### config.mk
export PLATFORM = ihp-sg13g2
export DESIGN_NAME = fll_controller_param_flat
export DESIGN_NICKNAME = d
export VERILOG_FILES = /design/src/rtl/fll_controller_param_if.sv /design/src/rtl/fll_controller_param.sv /design/src/flat_wrapper.sv
export SDC_FILE = /design/constraint.sdc
export NUM_CORES = 1
export LEC_CHECK = 0
export ABC_AREA = 1
export BUFFER_PORTS_ARGS = -buffer_cell sg13g2_buf_2
export CORE_AREA = 30 30 150 106
export CTS_CLUSTER_DIAMETER = 60
export CTS_CLUSTER_SIZE = 6
export DETAILED_ROUTE_END_ITERATION = 7
export DIE_AREA = 0 0 180 136
export MAX_ROUTING_LAYER = Metal4
export PLACE_DENSITY = 0.78
export SLEW_MARGIN = 10
export SYNTH_ARGS = -nofsm -noshare
export SYNTH_HDL_FRONTEND = slang
export SYNTH_SLANG_ARGS = --single-unit
### constraint.sdc
create_clock -name clock -period 2.5 [get_ports clock]
set_input_delay 0.25 -clock clock [delete_from_list [all_inputs] [get_ports clock]]
set_output_delay 0.25 -clock clock [all_outputs]
set_load 0.1 [all_outputs]
### src/rtl/fll_controller_param_if.sv
// Control/status bundle between the FLL controller and its host.
// The host drives the reference and mode controls; the controller returns trim and status.
interface fll_controller_param_if #(
  parameter int TRIM_W = 26,
  parameter int CODE_W = 5,
  parameter int DIV_W  = 5
) ();
  logic              enable;
  logic              hold;
  logic              osc;
  logic [DIV_W-1:0]  div;
  logic [TRIM_W-1:0] trim;
  logic [CODE_W-1:0] code;
  logic              locked;
  logic [1:0]        state;
  logic              osc_lost;

  modport master (
    output enable, hold, osc, div,
    input  trim, code, locked, state, osc_lost
  );

  modport slave (
    input  enable, hold, osc, div,
    output trim, code, locked, state, osc_lost
  );
endinterface

### src/rtl/fll_controller_param.sv
// Frequency-locked-loop controller: counts DCO clocks per reference period and steps a thermometer trim.
// Defining FLL_OSC_LOSS_EN enables reference-loss detection on counter saturation.
module fll_controller_param #(
  parameter int TRIM_W      = 26,
  parameter int CODE_W      = 5,
  parameter int DIV_W       = 5,
  parameter int CNT_W       = 8,
  parameter int SYNC_STAGES = 3,
  parameter int TOL         = 0,
  parameter int ACQ_STEP    = 4,
  parameter int ACQ_THRESH  = 2,
  parameter int LOCK_COUNT  = 8,
  parameter int INIT_CODE   = 0
) (
  input logic                  clock,
  input logic                  reset,
  fll_controller_param_if.slave bus
);

  typedef enum logic [1:0] {
    IDLE    = 2'd0,
    ACQUIRE = 2'd1,
    TRACK   = 2'd2,
    HOLD    = 2'd3
  } state_t;

  localparam int                   LC_W     = $clog2(LOCK_COUNT + 1);
  localparam logic [CNT_W-1:0]     CNT_MAX  = '1;
  localparam logic [LC_W-1:0]      LOCK_MAX = LC_W'(LOCK_COUNT);
  localparam logic [CODE_W-1:0]    INIT     = CODE_W'(INIT_CODE);
  localparam logic signed [CNT_W:0] TOL_S   = (CNT_W+1)'(TOL);
  localparam logic signed [CNT_W:0] THR_S   = (CNT_W+1)'(ACQ_THRESH);

  function automatic logic [TRIM_W-1:0] therm(input logic [CODE_W-1:0] c);
    logic [TRIM_W-1:0] t;
    for (int i = 0; i < TRIM_W; i++) t[i] = (CODE_W'(i) < c);
    return t;
  endfunction

  // Saturating step toward either end of the trim range; never wraps.
  function automatic logic [CODE_W-1:0] step_code(input logic [CODE_W-1:0] c,
                                                  input int step, input logic up);
    int t;
    t = up ? int'(c) + step : int'(c) - step;
    if (t > TRIM_W) t = TRIM_W;
    if (t < 0) t = 0;
    return CODE_W'(t);
  endfunction

  localparam logic [TRIM_W-1:0] TRIM_INIT = therm(INIT);

  logic [SYNC_STAGES-1:0] sync_reg;
  logic                   prev_reg;
  logic                   osc_edge;
  logic [CNT_W-1:0]       cnt_reg, cnt_next;
  state_t                 state_reg, state_next;
  logic [CODE_W-1:0]      code_reg, code_next;
  logic [TRIM_W-1:0]      trim_reg, trim_next;
  logic [LC_W-1:0]        lock_cnt_reg, lock_cnt_next;
  logic                   locked_reg, locked_next;
  logic                   first_reg, first_next;
  logic                   lost_reg, lost_next;
  logic signed [CNT_W:0]  err, abs_err;

  assign osc_edge = sync_reg[SYNC_STAGES-1] & ~prev_reg;
  assign cnt_next = osc_edge ? CNT_W'(1) : ((cnt_reg == CNT_MAX) ? cnt_reg : cnt_reg + 1'b1);

  // cnt_reg on the edge cycle is the measured period.
  assign err     = $signed({1'b0, cnt_reg}) - $signed({{(CNT_W+1-DIV_W){1'b0}}, bus.div});
  assign abs_err = err[CNT_W] ? -err : err;

`ifdef FLL_OSC_LOSS_EN
  assign lost_next = osc_edge ? 1'b0 : ((cnt_reg == CNT_MAX) ? 1'b1 : lost_reg);
`else
  assign lost_next = 1'b0;
`endif

  generate
    for (genvar gi = 0; gi < TRIM_W; gi++) begin : g_therm
      assign trim_next[gi] = (CODE_W'(gi) < code_next);
    end
  endgenerate

  always_comb begin
    state_next    = state_reg;
    code_next     = code_reg;
    lock_cnt_next = lock_cnt_reg;
    locked_next   = locked_reg;
    first_next    = first_reg;

    if (!bus.enable) begin
      state_next    = IDLE;
      code_next     = INIT;
      lock_cnt_next = '0;
      locked_next   = 1'b0;
      first_next    = 1'b1;
    end else begin
      case (state_reg)
        IDLE: begin
          state_next = ACQUIRE;
          first_next = 1'b1;
        end
        HOLD: begin
          if (!bus.hold) state_next = TRACK;
        end
        default: begin
          if (bus.hold) begin
            state_next = HOLD;
          end else if (osc_edge) begin
            // A restarted count (after IDLE or reference loss) gives no valid period.
            if (first_reg || lost_reg) begin
              first_next = 1'b0;
            end else if (bus.div == '0) begin
              lock_cnt_next = '0;
            end else if (abs_err <= TOL_S) begin
              if (lock_cnt_reg != LOCK_MAX) lock_cnt_next = lock_cnt_reg + 1'b1;
              locked_next = (lock_cnt_next == LOCK_MAX);
              if (state_reg == ACQUIRE) state_next = TRACK;
            end else begin
              code_next     = step_code(code_reg, (state_reg == ACQUIRE) ? ACQ_STEP : 1,
                                        ~err[CNT_W]);
              lock_cnt_next = '0;
              locked_next   = 1'b0;
              if (state_reg == TRACK && abs_err > THR_S) state_next = ACQUIRE;
            end
          end
        end
      endcase
    end

    if (bus.div == '0 || lost_next) begin
      locked_next   = 1'b0;
      lock_cnt_next = '0;
    end
  end

  always_ff @(posedge clock or posedge reset) begin
    if (reset) begin
      sync_reg     <= '0;
      prev_reg     <= 1'b0;
      cnt_reg      <= '0;
      state_reg    <= IDLE;
      code_reg     <= INIT;
      trim_reg     <= TRIM_INIT;
      lock_cnt_reg <= '0;
      locked_reg   <= 1'b0;
      first_reg    <= 1'b1;
      lost_reg     <= 1'b0;
    end else begin
      sync_reg     <= {sync_reg[SYNC_STAGES-2:0], bus.osc};
      prev_reg     <= sync_reg[SYNC_STAGES-1];
      cnt_reg      <= cnt_next;
      state_reg    <= state_next;
      code_reg     <= code_next;
      trim_reg     <= trim_next;
      lock_cnt_reg <= lock_cnt_next;
      locked_reg   <= locked_next;
      first_reg    <= first_next;
      lost_reg     <= lost_next;
    end
  end

  assign bus.trim     = trim_reg;
  assign bus.code     = code_reg;
  assign bus.locked   = locked_reg;
  assign bus.state    = state_reg;
  assign bus.osc_lost = lost_reg;

endmodule

### src/flat_wrapper.sv
// flat-port wrapper written by rule: the top's interface ports become plain ports
module fll_controller_param_flat 
#(
  parameter int TRIM_W      = 26,
  parameter int CODE_W      = 5,
  parameter int DIV_W       = 5,
  parameter int CNT_W       = 8,
  parameter int SYNC_STAGES = 3,
  parameter int TOL         = 0,
  parameter int ACQ_STEP    = 4,
  parameter int ACQ_THRESH  = 2,
  parameter int LOCK_COUNT  = 8,
  parameter int INIT_CODE   = 0
)
  (clock, reset, bus_enable, bus_hold, bus_osc, bus_div, bus_trim, bus_code, bus_locked, bus_state, bus_osc_lost);
  fll_controller_param_if #(.TRIM_W(TRIM_W), .CODE_W(CODE_W), .DIV_W(DIV_W)) bus_i ();
  input logic clock;
  input logic reset;
  input wire logic [$bits(bus_i.enable)-1:0] bus_enable;
  input wire logic [$bits(bus_i.hold)-1:0] bus_hold;
  input wire logic [$bits(bus_i.osc)-1:0] bus_osc;
  input wire logic [$bits(bus_i.div)-1:0] bus_div;
  output wire logic [$bits(bus_i.trim)-1:0] bus_trim;
  output wire logic [$bits(bus_i.code)-1:0] bus_code;
  output wire logic [$bits(bus_i.locked)-1:0] bus_locked;
  output wire logic [$bits(bus_i.state)-1:0] bus_state;
  output wire logic [$bits(bus_i.osc_lost)-1:0] bus_osc_lost;
  assign bus_i.enable = bus_enable;
  assign bus_i.hold = bus_hold;
  assign bus_i.osc = bus_osc;
  assign bus_i.div = bus_div;
  assign bus_trim = bus_i.trim;
  assign bus_code = bus_i.code;
  assign bus_locked = bus_i.locked;
  assign bus_state = bus_i.state;
  assign bus_osc_lost = bus_i.osc_lost;
  fll_controller_param #(.TRIM_W(TRIM_W), .CODE_W(CODE_W), .DIV_W(DIV_W), .CNT_W(CNT_W), .SYNC_STAGES(SYNC_STAGES), .TOL(TOL), .ACQ_STEP(ACQ_STEP), .ACQ_THRESH(ACQ_THRESH), .LOCK_COUNT(LOCK_COUNT), .INIT_CODE(INIT_CODE)) u_core (.clock(clock), .reset(reset), .bus(bus_i));
endmodule
# [Word-level counts from Yosys, hierarchy flattened]
# Index checks and enable logic that the tools add are counted.
# W data, S select, Z words.
[word_totals] register_bits=51 wordCells=133
[classes] n_addsub=6 magnitude_cmp=30 eq_ne=21 muxes=58 n_bitwise=2 reduce_logical=7
[op_table] operator="$mux W32" count=9
[op_table] operator="$mux W4" count=15
[op_table] operator="$lt A5 B5 Y1 const A" count=10
[op_table] operator="$lt A4 B5 Y1 const A" count=8
[op_table] operator="$mux W5" count=8
[op_table] operator="$add A6 B32 Y32" count=1
[op_table] operator="$gt A32 B6 Y1 const B" count=1
[op_table] operator="$lt A32 B1 Y1 const B" count=1
[op_table] operator="$sub A6 B32 Y32" count=1
[op_table] operator="$lt A3 B5 Y1 const A" count=4
[op_table] operator="$mux W2" count=9
[op_table] operator="$mux W8" count=2
[op_table] operator="$mux W1" count=11
[op_table] operator="$lt A1 B5 Y1 const A" count=2
[op_table] operator="$lt A2 B5 Y1 const A" count=2
[op_table] operator="$ne A5 B5 Y1 const B" count=2
[op_table] operator="$gt A9 B3 Y1 const B" count=1
[op_table] operator="$le A9 B1 Y1 const B" count=1
[op_table] operator="$mux W9" count=1
[op_table] operator="$ne A3 B1 Y1 const B" count=3
[op_table] operator="$ne A3 B2 Y1 const B" count=3
[op_table] operator="$neg A9 Y9" count=1
[op_table] operator="$sub A8 B5 Y9" count=1
[op_table] operator="$add A8 B1 Y8 const B" count=1
[op_table] operator="other kinds (23)" count=26

# [Logic depth before layout (Yosys ltp)]
# Gate-level depths: netlist of the first run.
[logic_depth] ltp_word=23 ltp_mapped=23 depth_no_buf=23

# [Worst setup path before layout of the first run]
# Ideal clock, no wire load.
[synth_timing] path_type="reg2reg" startpoint="register u_core.state_reg[0], in the netlist u_core.bus.state[0]" endpoint="register u_core.trim_reg[10], in the netlist u_core.bus.trim[10]" setup_ps=118 arrival_ps=1947 t_required_ps=2382 path_slack_ps=436 path_stages_with_launch=19 period_less_slack_ps=2064 cell_sequence="dfrbpq_1 inv_1 nor2_1 inv_1 a21oi_1 nand2_1 nor2_1 nor2_1 nor2_1 nor2_1 nor2_1 nand2_1 nand3_1 nand2_1 nand2_2 nand2_2 nor2_1 nand2_1 nor2b_1"
[synth_between] elab_chain_cells=23 word_cells_on_any_way=27 classes_between="add/sub (2); order compare (3); eq/ne (2); mux (18); reduce/logical (2)"
[synth_rtl] item="from (decl)" line_no="fll_controller_param.sv:56" text="state_t state_reg, state_next;"
[synth_rtl] item="from (signal assigned)" line_no="fll_controller_param.sv:153" text="state_reg <= state_next;"
[synth_rtl] item="$eq A2 B1 Y1" line_no="fll_controller_param.sv:120" text="code_next = step_code(code_reg, (state_reg == ACQUIRE) ? ACQ_STEP : 1,"
[synth_rtl] item="$mux W3" line_no="fll_controller_param.sv:120"
[synth_rtl] item="$add A6 B32 Y32 / $sub A6 B32 Y32 (equally long branches)" line_no="fll_controller_param.sv:44" text="t = up ? int'(c) + step : int'(c) - step;"
[synth_rtl] item="$mux W32" line_no="fll_controller_param.sv:44"
[synth_rtl] item="$gt A32 B6 Y1" line_no="fll_controller_param.sv:45" text="if (t > TRIM_W) t = TRIM_W;"
[synth_rtl] item="$mux W32" line_no="fll_controller_param.sv:45"
[synth_rtl] item="$mux W32" line_no="fll_controller_param.sv:115" text="end else if (abs_err <= TOL_S) begin"
[synth_rtl] item="$mux W32" line_no="fll_controller_param.sv:113" text="end else if (bus.div == '0) begin"
[synth_rtl] item="(+8 left out)"
[synth_rtl] item="$mux W5" line_no="fll_controller_param.sv:113"
[synth_rtl] item="$mux W5" line_no="fll_controller_param.sv:111" text="if (first_reg || lost_reg) begin"
[synth_rtl] item="$mux W5" line_no="fll_controller_param.sv:109" text="end else if (osc_edge) begin"
[synth_rtl] item="$mux W5" line_no="fll_controller_param.sv:107" text="if (bus.hold) begin"
[synth_rtl] item="$mux W5 *" line_no="fll_controller_param.sv:98" text="case (state_reg)"
[synth_rtl] item="$mux W5 *" line_no="fll_controller_param.sv:91" text="if (!bus.enable) begin"
[synth_rtl] item="$lt A4 B5 Y1 *" line_no="fll_controller_param.sv:80" text="assign trim_next[gi] = (CODE_W'(gi) < code_next);"
[synth_rtl] item="net u_core.trim_next[10]" line_no="fll_controller_param.sv:58" text="logic [TRIM_W-1:0] trim_reg, trim_next;"
[synth_rtl] item="to (signal assigned)" line_no="fll_controller_param.sv:155" text="trim_reg <= trim_next;"
[synth_rtl] item="to (decl)" line_no="fll_controller_param.sv:58"
# Mark *: on every way through the listed nets, which the timed path passes. The rest lies on a longest branch. The select of a mux whose other input is x is not followed.
# A chain may end at the register's enable or synchronous reset.

# [Final worst setup path of the first run]
[layout_timing] startpoint="register u_core.cnt_reg[0]" endpoint="register u_core.trim_reg[4], in the netlist u_core.bus.trim[4]"
[layout_between] elab_chain_cells=21 word_cells_on_any_way=24 classes_between="add/sub (2); order compare (4); mux (18)"
[layout_rtl] item="from (decl)" line_no="fll_controller_param.sv:55" text="logic [CNT_W-1:0] cnt_reg, cnt_next;"
[layout_rtl] item="from (signal assigned)" line_no="fll_controller_param.sv:152" text="cnt_reg <= cnt_next;"
[layout_rtl] item="$sub A8 B5 Y9 *" line_no="fll_controller_param.sv:69" text="assign err = $signed({1'b0, cnt_reg}) - $signed({{(CNT_W+1-DIV_W){1'b0}}, bus.div});"
[layout_rtl] item="$mux W32" line_no="fll_controller_param.sv:44"
[layout_rtl] item="$gt A32 B6 Y1" line_no="fll_controller_param.sv:45"
[layout_rtl] item="$mux W32" line_no="fll_controller_param.sv:45"
[layout_rtl] item="$mux W32" line_no="fll_controller_param.sv:115"
[layout_rtl] item="$mux W32" line_no="fll_controller_param.sv:113"
[layout_rtl] item="$mux W32" line_no="fll_controller_param.sv:111"
[layout_rtl] item="$mux W32" line_no="fll_controller_param.sv:109"
[layout_rtl] item="(+7 left out)"
[layout_rtl] item="$mux W5 *" line_no="fll_controller_param.sv:111"
[layout_rtl] item="$mux W5 *" line_no="fll_controller_param.sv:109"
[layout_rtl] item="$mux W5 *" line_no="fll_controller_param.sv:107"
[layout_rtl] item="$mux W5 *" line_no="fll_controller_param.sv:98"
[layout_rtl] item="$mux W5 *" line_no="fll_controller_param.sv:91"
[layout_rtl] item="net u_core.code_next[4]" line_no="fll_controller_param.sv:57" text="logic [CODE_W-1:0] code_reg, code_next;"
[layout_rtl] item="$lt A3 B5 Y1 *" line_no="fll_controller_param.sv:80"
[layout_rtl] item="net u_core.trim_next[4]" line_no="fll_controller_param.sv:58"
# Marked as above.

==> results of run 1 <==
## worst register-to-register path, stage delays in order, from the launching register on
cell,delay [ps]
dfrbpq_1,240
nor2_2,70
o21ai_1,140
nand2_1,90
nand2_2,50
nand2_2,50
nand2_2,40
nand2_2,90
nand3_1,110
nand2_1,90
nor2_1,90
nor2_1,50
nor2_1,90
inv_1,50
o21ai_1,220
nand2_2,190
inv_2,120
nor2_2,90
inv_4,50
nor2_2,50
a21oi_1,80
## path summary, 6_finish.rpt
kind / from / endpoint / slack (ps)
hold / removal: bus_osc / u_core.sync_reg[0] / 100
setup reg to reg: u_core.cnt_reg[0] / u_core.bus.trim[4] / 290
setup / recovery: u_core.cnt_reg[0] / u_core.bus.trim[4] / 290
hold reg to reg: u_core.sync_reg[1] / u_core.sync_reg[2] / 200
min in group asynchronous: reset / u_core.bus.trim[22] / 350
max in group asynchronous: reset / u_core.cnt_reg[5] / 1650
## power by group
group | switching, uW | internal (uW) | total [uW]
logic | 156 | 86.4 | 242
registers | 20.2 | 1110 | 1130
clock network | 172 | 140 | 311
## layout make-up
class | count | area (um2)
fillers | 514 | 3790
flip-flops and latches | 50 | 2449
multi-input cells | 208 | 1891
repair buffers | 51 | 450.0
inverters | 49 | 284.9
clock buffers | 9 | 130.6
clock inverters | 6 | 32.66
tie cells | 1 | 7.258
## cells in the final DEF (no fill, tap or decap)
| master | synthesis | layout |
|---|---|---|
| nand3_1 | 20 | 20 |
| xnor2_1 | 8 | 8 |
| nor2b_1 | 8 | 8 |
| inv_4 | 3 | 3 |
| a21o_1 | 1 | 1 |
| a21oi_2 | 2 | 2 |
| nor2_1 | 28 | 28 |
| a21oi_1 | 19 | 19 |
| a22oi_1 | 2 | 2 |
| dfrbpq_1 | 50 | 50 |
| xor2_1 | 5 | 5 |
| buf_2 | 0 | 44 |
| nand3b_1 | 2 | 2 |
| buf_4 | 0 | 9 |
| inv_2 | 1 | 1 |
| nand2b_1 | 4 | 4 |
| nand4_1 | 5 | 5 |
| buf_1 | 2 | 7 |
| nor2_2 | 9 | 9 |
| nand2_2 | 9 | 9 |
| nand2_1 | 52 | 52 |
| o21ai_1 | 22 | 22 |
| or2_1 | 2 | 2 |
| or3_1 | 1 | 1 |
| nor3_2 | 1 | 1 |
| nor3_1 | 8 | 8 |
| tielo | 1 | 1 |
| inv_1 | 45 | 51 |
## kinds of logic after synthesis
kind of cell              after synthesis  synth area share, %
and+or+nand+nor                       149                27.26
buffers and inverters                  51                6.443
DFF                                    50                52.71
AOI/OAI and AO/OA                      46                9.370
xor gates and xnor gates               13                4.061
other                                   1               0.1562
## layer usage
layer / track usage [%] / wire (um) / vias up
Metal4: 0 / 105 / 0
Metal5: - / 0 / -
Metal1: - / - / 1151
Metal3: 8.128 / 4119 / 20
Metal2: 11.89 / 4542 / 954
## through the flow
step	hold WS (ps)	setup WS, ps	power [uW]	std cells
finish	99.08	289.4	1680	374
global placement	184.4	351.6	1373	359
detailed placement	184.2	243.9	1382	359
CTS	88.20	319.2	1689	374
global route	68.82	51.67	1742	374
floorplan	183.6	435.6	1328	310
==> flow_summary.yaml, run 1 <==
run_status:
  status: "complete, no violations"
routing:
  drt_wl_total_mm: 8.766
  drc: 0
  wl_per_cell_um: 23.44
  vias: 2125
  viasPerCell: 5.682
  first_pass_iters: 4
  ant_nets: 0
  drt-initial-drc-count: 89
worst_setup_path:
  r2r_cells: 20
  crit_chain: "nor2_2, o21ai_1, nand2_1, nand2_2, nand2_2, nand2_2, nand2_2, nand3_1, nand2_1, nor2_1, nor2_1, nor2_1, inv_1, o21ai_1, nand2_2, inv_2, nor2_2, inv_4, nor2_2, a21oi_1"
  cp.depth: 20
  critPathSlowestCell: "dfrbpq_1"
  cp.arrival_ps: 2320
  worstPathMaxFanout: 7
  max_stage_delay_ps: 240
  start_kind: "register"
  end_kind: "register"
  crit_required_ps: 2610
  path_common_cell: "nand2_2"
  critPathBufInv: 3
  critPathTopFamily: "simple AND/OR/NAND/NOR gates"
  crit_type: "register to register"
layout:
  drive_gt1_share_pct: 20.86
  syn2layout_area_growth_pct: 12.89
  utilization_pct: 58.05
  final_area_um2: 5245
  nets: 380
  largest_register_ffs: 26
  antenna_cells: 0
timing:
  worstMarginPinSlew_ps: 290.0
  finalCriticalPeriod_ps: 2211
  drv_fanout: 0
  fin_crit_sh_pct: 88.42
  setup-violations-final: 0
  tns_ps: 0
  slew_headroom_pct: 88.44
  fmax_ghz: 0.4524
  rsz0062_at_grt: "false"
  fin_skew_ps: 5.793
  maxSlewViolCount: 0
  finalHoldViolations: 0
clock_tree:
  postCtsHoldBufs: 0
  cts_max_level: 3
  cts_tree: "built"
  clkLatencyLatePin_ps: 240
  cts_setup_buffers: 0
  numCtsBuffers: 9
  cts_sinks: 50
  path_clk_slew_ps: 50
  cts.repair.resized: 0
  root_buffer: "buf_4"
  cts_buffer_depth: 2
yosys:
  synth_top_area_share_pct: 52.71
  synth.most_common_cell: "nand2_1"
  synth_seq_cells: 50
  yosysTopAreaCell: "dfrbpq_1"
  synth_common_cells: "52 x nand2_1, 50 x dfrbpq_1, 45 x inv_1"
  ys_types: 26
  yosys_warnings: 1
  syn-num-nets: 320
  synth_area_leaders: "dfrbpq_1 53%, nand2_1 8.1%, inv_1 5.3%, nor2_1 4.4%, o21ai_1 4.3%"
  syn_area_um2: 4647
  syn_inst: 310
  ys_seq_area_share_pct: 52.71
  syn_area_per_cell_um2: 14.99
  synth_ff_type: "dfrbpq_1"
global_route:
  antenna_found_initial: 0
  gr-total-overflow: 0
  grt_pass1_vias: 2212
  grt_pass1_wl_mm: 13.74
  grt_start_max_net_pins: 9
  grt_usage_pct: 6.827
floorplan:
  die_x_um: 180
  num_rows: 20
  dieArea_um2: 24480
  start_util_pct: 51.43
  core_um2: 9036
  taps: 0
  die_y_um: 136
  num_io_pins: 45
placed_design:
  io_buffers: 43
  placed_cell_area_um2: 5082
  hpwl_mm: 7.058
  gp_congestion: 0.6056
job:
  drv_cap: 0
hold_path:
  min_path_cells: 1
  holdCritPathClass: "input port to register"
pwr:
  p_leak_uw: 0.2577
  p_per_area_nw_per_um2: 320.4
  max-vdd-ir-drop_v: 0.002577
Power figures use the tool's default switching activity.
==> run 2, diff against run 1 <==
--- a/config.mk
+++ b/config.mk
@@ -7,13 +7,13 @@
 export LEC_CHECK = 0
 export ABC_AREA = 1
 export BUFFER_PORTS_ARGS = -buffer_cell sg13g2_buf_2
-export CORE_AREA = 30 30 150 106
+export CORE_AREA = 30 30 178 123
 export CTS_CLUSTER_DIAMETER = 60
 export CTS_CLUSTER_SIZE = 6
 export DETAILED_ROUTE_END_ITERATION = 7
-export DIE_AREA = 0 0 180 136
+export DIE_AREA = 0 0 208 153
 export MAX_ROUTING_LAYER = Metal4
-export PLACE_DENSITY = 0.78
+export PLACE_DENSITY = 0.55
 export SLEW_MARGIN = 10
 export SYNTH_ARGS = -nofsm -noshare
 export SYNTH_HDL_FRONTEND = slang
==> run 2 against run 1 <==
  * Via count is 0.52% higher
  * Final cell count is 0.80% higher
  * Combinational power is 2% lower
  * Register-to-register slack better by 90 ps
  * Clock power is 51% higher
  * Cell area is 1.9% higher
  * Critical endpoint is now u_core.bus.trim[1]
  * Largest cell class unchanged
  * Highest routed layer unchanged
==> flow_summary.yaml, run 2 (synthesis results as in run 1) <==
routing:
  route.metal3.wl_mm: 4.655
  wl_metal4_um: 35
  route.layer.metal2.wl_mm: 4.222
  drt_wl_total_mm: 8.913
  viasPerCell: 5.666
  first_pass_iters: 4
  drt-initial-drc-count: 105
  drc: 0
  wl_per_cell_um: 23.64
  vias: 2136
  ant_nets: 0
timing:
  finalCriticalPeriod_ps: 2119
  finalHoldViolations: 0
  slew_headroom_pct: 90.05
  fin_skew_ps: 2.400
  setup-violations-final: 0
  drv_fanout: 0
  rsz0062_at_grt: "false"
  tns_ps: 0
  layout_setup_ws_ps: 380.7
  maxSlewViolCount: 0
  fmax_ghz: 0.4719
  worstMarginPinSlew_ps: 249.4
  fin_crit_sh_pct: 84.77
layout:
  fill_cells: 856
  largest_register_ffs: 26
  syn2layout_area_growth_pct: 15.07
  nets: 383
  most-common-layout-cells: "52 x nand2_1, 51 x inv_1, 50 x dfrbpq_1"
  mostFrequentLayoutCell: "nand2_1"
  final_cells: 377
  final_area_um2: 5347
  antenna_cells: 0
  drive_gt1_share_pct: 20.42
global_route:
  grt_start_max_net_pins: 9
  antenna_found_initial: 0
  gr-total-overflow: 0
  grt_pass1_wl_mm: 14.25
  grt_pass1_vias: 2288
  grt_usage_pct: 5.416
worst_setup_path:
  crit_required_ps: 2550
  worstPathMaxFanout: 6
  r2r-end: "u_core.bus.trim[1]"
  start_kind: "register"
  crit_type: "register to register"
  r2r_setup_slack_ps: 380
  cp.arrival_ps: 2170
  startpoint: "u_core.cnt_reg[0]"
  r2r_cells: 19
  r2r-start: "u_core.cnt_reg[0]"
  end_kind: "register"
placed_design:
  gp_congestion: 0.5965
  hpwl_mm: 7.405
  dp.cells: 362
  io_buffers: 43
  placed_cell_area_um2: 5102
  dpl_worst_slack_ps: 280.2
clock_tree:
  root_buffer: "buf_8"
  clkLatencyLatePin_ps: 170
  cts.repair.resized: 0
  postCtsHoldBufs: 0
  cts_max_level: 3
  cts_buffer_depth: 2
  path_clk_slew_ps: 30
  cts_setup_buffers: 0
  cts_tree: "built"
  numCtsBuffers: 9
  cts_sinks: 50
pwr:
  p_leak_uw: 0.5230
  power_uw: 1839
  p_per_area_nw_per_um2: 343.9
  max-vdd-ir-drop_v: 0.003428
floorplan:
  num_io_pins: 45
  dieArea_um2: 31820
  die_y_um: 153
  start_util_pct: 34.76
  taps: 0
  core_um2: 13370
  num_rows: 24
  die_x_um: 208
hold_path:
  min_from: "bus_osc"
  min_to: "u_core.sync_reg[0]"
  holdCritPathClass: "input port to register"
  min_path_cells: 1
job:
  drv_cap: 0
run_status:
  status: "complete, no violations"
run 2: changes by cell type in the layout (fill, tap and decap cells not counted), sizes merged:
cell / before / now
buf: 60 / 63
run 2: how the worst max path moves through the flow:
stage	end	slack, ps	depth (start not counted)
after floorplan	u_core.bus.trim[10]	440	18
after global placement	u_core.bus.trim[2]	260	21
after detailed placement	u_core.bus.trim[4]	280	21
after CTS	u_core.bus.trim[4]	380	19
after global routing	u_core.bus.trim[18]	70	21
final	u_core.bus.trim[1]	380	19
run 2: per-stage QoR:
| stage | utilization (%) | hold WS [ps] |
|---|---|---|
| 4_1_cts | 40.00 | 146.0 |
| 3_3_place_gp | 38.17 | 185.1 |
| 2_1_floorplan | - | 183.6 |
| 5_1_grt | 40.00 | 136.9 |
| 3_5_place_dp | 38.17 | 184.2 |
| 6_report | 40.00 | 160.5 |
run 2: per-layer routing:
metal / global-route usage, % / share of wire (%)
Metal5: - / 0
Metal4: 0 / 0.39
Metal3: 7.445 / 52
Metal2: 8.308 / 47
run 2: worst max-delay path, cell delays in order (launching register included):
cell,delay (ps)
dfrbpq_1,210
nor2_2,90
o21ai_1,100
nand2_1,60
nand2_2,60
nand2_2,40
nand2_2,50
nand2_2,60
nand3_1,150
inv_1,80
nand3_1,140
nand2_1,70
xnor2_1,100
nand2_1,70
a22oi_1,220
nor2_2,120
nor2_2,140
inv_4,60
nor2_2,100
nand2_1,70
run 2: layout make-up:
cell class / count / area, um2 / area share, %
multi-input combinational: 208 / 1891 / 35.36
clock inverter: 6 / 32.66 / 0.6108
clock buffer: 9 / 212.3 / 3.970
timing repair buffer: 54 / 469.9 / 8.789
sequential: 50 / 2449 / 45.81
inverter: 49 / 284.9 / 5.327
tie: 1 / 7.258 / 0.1357
run 2: power by group:
part,total (uW),internal [uW],switching [uW]
combinational,238,86.9,151
clock,470,272,197
sequential,1130,1110,20.0
==> run 3, diff against run 2 <==
--- a/config.mk
+++ b/config.mk
@@ -5,15 +5,15 @@
 export SDC_FILE = /design/constraint.sdc
 export NUM_CORES = 1
 export LEC_CHECK = 0
-export ABC_AREA = 1
+export ABC_AREA = 0
 export BUFFER_PORTS_ARGS = -buffer_cell sg13g2_buf_2
-export CORE_AREA = 30 30 178 123
+export CORE_AREA = 30 30 185 127
 export CTS_CLUSTER_DIAMETER = 60
 export CTS_CLUSTER_SIZE = 6
 export DETAILED_ROUTE_END_ITERATION = 7
-export DIE_AREA = 0 0 208 153
+export DIE_AREA = 0 0 215 157
 export MAX_ROUTING_LAYER = Metal4
-export PLACE_DENSITY = 0.55
+export PLACE_DENSITY = 0.56
 export SLEW_MARGIN = 10
 export SYNTH_ARGS = -nofsm -noshare
 export SYNTH_HDL_FRONTEND = slang
==> constraint.sdc (replaced) <==
create_clock -name clock -period 1.8 [get_ports clock]
set_input_delay 0.18 -clock clock [delete_from_list [all_inputs] [get_ports clock]]
set_output_delay 0.18 -clock clock [all_outputs]
set_load 0.1 [all_outputs]
==> run 3 against run 2 <==
  * The run now ends with setup timing unresolved
  * Synthesized cell count increased by 5.5%
  * Clock power up 38%
  * Power up 59%
  * Clock skew rose by 1.0 ps
  * Setup slack lost 520 ps
  * Wire length grew 40%
  * Via count up 35%
  * Hold slack worse by 69 ps
  * Largest cell class is now multi-input combinational cells
  * Largest power group unchanged
==> flow_summary.yaml, run 3 <==
routing:
  first_pass_iters: 4
  drt-initial-drc-count: 142
  drc: 0
  wl_metal4_um: 201
  vias: 2882
  route.metal3.wl_mm: 6.118
  route.layer.metal2.wl_mm: 6.138
  drt_wl_total_mm: 12.46
  ant_nets: 0
  viasPerCell: 5.764
  wl_per_cell_um: 24.92
yosys:
  ys_seq_area_share_pct: 47.98
  synth_seq_cells: 50
  syn_inst: 327
  synth_area_leaders: "dfrbpq_1 48%, o21ai_1 5.5%, a21oi_1 5.0%, nor2_1 4.5%, a221oi_1 4.0%"
  synth_top_area_share_pct: 47.98
  synth.most_common_cell: "dfrbpq_1"
  yosysTopAreaCell: "dfrbpq_1"
  synth_ff_type: "dfrbpq_1"
  ys_types: 34
  yosys_warnings: 1
  synth_common_cells: "50 x dfrbpq_1, 32 x nor2_1, 31 x o21ai_1"
  syn-num-nets: 337
  syn_area_per_cell_um2: 15.61
  syn_area_um2: 5106
clock_tree:
  postCtsHoldBufs: 0
  cts_sinks: 50
  clkLatencyLatePin_ps: 170
  cts_tree: "built"
  numCtsBuffers: 9
  cts_max_level: 3
  cts_buffer_depth: 2
  path_clk_slew_ps: 30
  root_buffer: "buf_8"
worst_setup_path:
  crit_required_ps: 1850
  crit_type: "register to register"
  cp.arrival_ps: 1990
  critPathSlowestCell: "a221oi_1"
  max_stage_delay_ps: 220
  startpoint: "u_core.cnt_reg[1]"
  end_kind: "register"
  worstPathMaxFanout: 6
  r2r-start: "u_core.cnt_reg[1]"
  crit_chain: "nand2b_1, a221oi_1, o21ai_1, buf_2, a21o_2, a221oi_1, nor3_2, a221oi_1, buf_2, and2_2, a21oi_2"
  start_kind: "register"
  path_common_cell: "a221oi_1"
floorplan:
  die_y_um: 157
  num_io_pins: 45
  num_rows: 25
  taps: 0
  core_um2: 14610
  dieArea_um2: 33760
  die_x_um: 215
  start_util_pct: 34.96
layout:
  nets: 506
  drive_gt1_share_pct: 22.60
  utilization_pct: 46.68
  final_area_um2: 6819
  most-common-layout-cells: "108 x buf_1, 57 x buf_2, 46 x dfrbpq_1"
  fill_cells: 904
  syn2layout_area_growth_pct: 33.55
  antenna_cells: 0
  largest_register_ffs: 26
  mostFrequentLayoutCell: "buf_1"
placed_design:
  io_buffers: 43
  placed_cell_area_um2: 6200
  dpl_worst_slack_ps: -237.4
  hpwl_mm: 9.733
  gp_congestion: 0.5997
timing:
  layout_setup_ws_ps: -139.7
  maxSlewViolCount: 0
  slew_headroom_pct: 87.12
  tns_ps: -3014
  setup-violations-final: 33
  fin_skew_ps: 3.434
  finalCriticalPeriod_ps: 1940
  finalHoldViolations: 0
  fin_crit_sh_pct: 107.8
  worstMarginPinSlew_ps: 323.0
  rsz0062_at_grt: "true"
  fmax_ghz: 0.5155
  drv_fanout: 0
job:
  drv_cap: 0
global_route:
  antenna_found_initial: 0
  grt_usage_pct: 6.783
  grt_pass1_vias: 3010
  grt_pass1_wl_mm: 19.07
  grt_start_max_net_pins: 9
  gr-total-overflow: 0
run_status:
  violations: "setup timing"
  status: "finished, violations left"
pwr:
  power_uw: 2915
  p_per_area_nw_per_um2: 427.6
  p_leak_uw: 0.5198
  max-vdd-ir-drop_v: 0.008470
hold_path:
  min_from: "bus_osc"
  holdCritPathClass: "input port to register"
==> run 3: changes by cell type after synthesis, sizes merged, moves of 10 or more <==
cell,change
and2,+11
nand2,-42
buf,+13
a221oi,+14
inv,-28
nand3,-10
==> run 3: area by class of cell <==
class | instances | area, um2 | share of cell area, %
Clock buffer | 9 | 212.3 | 3.113
Timing Repair Buffer | 173 | 1462 | 21.45
Tie cell | 1 | 7.258 | 0.1064
Sequential cell | 50 | 2457 | 36.03
Clock inverter | 6 | 32.66 | 0.4790
Multi-Input combinational cell | 240 | 2520 | 36.96
Inverter | 21 | 127.0 | 1.863
==> run 3: stage by stage <==
step	instances	hold slack [ps]
floorplan	327	183.6
global placement	461	185.1
detailed placement	461	188.3
CTS	490	71.49
global route	500	65.34
finish	500	90.96
==> run 3: cell families after synthesis <==
family	after synthesis	share of synthesized area (%)
AO/OA/AOI/OAI	85	17.34
XOR/XNOR	12	3.412
buffers and inverters	36	4.798
flip-flops	50	47.98
multiplexers	3	1.066
other	1	0.1422
AND/OR/NAND/NOR	140	25.27
==> run 3: metal layers <==
layer   GRT usage, %  part of all wire, %  vias to the layer above
Metal1             -                    -                     1531
Metal2         10.47                   49                     1305
Metal3         9.194                   49                       46
Metal4             0                  1.6                        0
Metal5             -                    0                        -
==> run 3: final timing paths <==
check / to / slack (ps) / depth (start not counted)
max in group asynchronous: u_core.bus.trim[18] / 1050 / 4
max: u_core.bus.trim[16] / -140 / 11
min reg2reg: u_core.sync_reg[1] / 200 / 0
min: u_core.sync_reg[0] / 90 / 1
min in group asynchronous: u_core.bus.trim[3] / 320 / 2
max reg2reg: u_core.bus.trim[16] / -140 / 11
==> run 3: worst max-delay path: cells and delay by family, from the launching register on <==
family | cells | cell delay (ps)
AOI/OAI and AO/OA | 6 | 1010
DFF | 1 | 200
and+or+nand+nor | 3 | 340
buffers and inverters | 2 | 280
==> run 3: repair_timing <==
action	in CTS	in global routing
setup buffers	15	11
pin swaps	17	27
gates resized for setup	15	30
endpoints found under the setup margin	32	36
==> run 3: power by group <==
group | switching [uW] | total [uW] | internal [uW]
registers | 23.6 | 1580 | 1560
logic | 371 | 683 | 312
clock network | 271 | 650 | 378
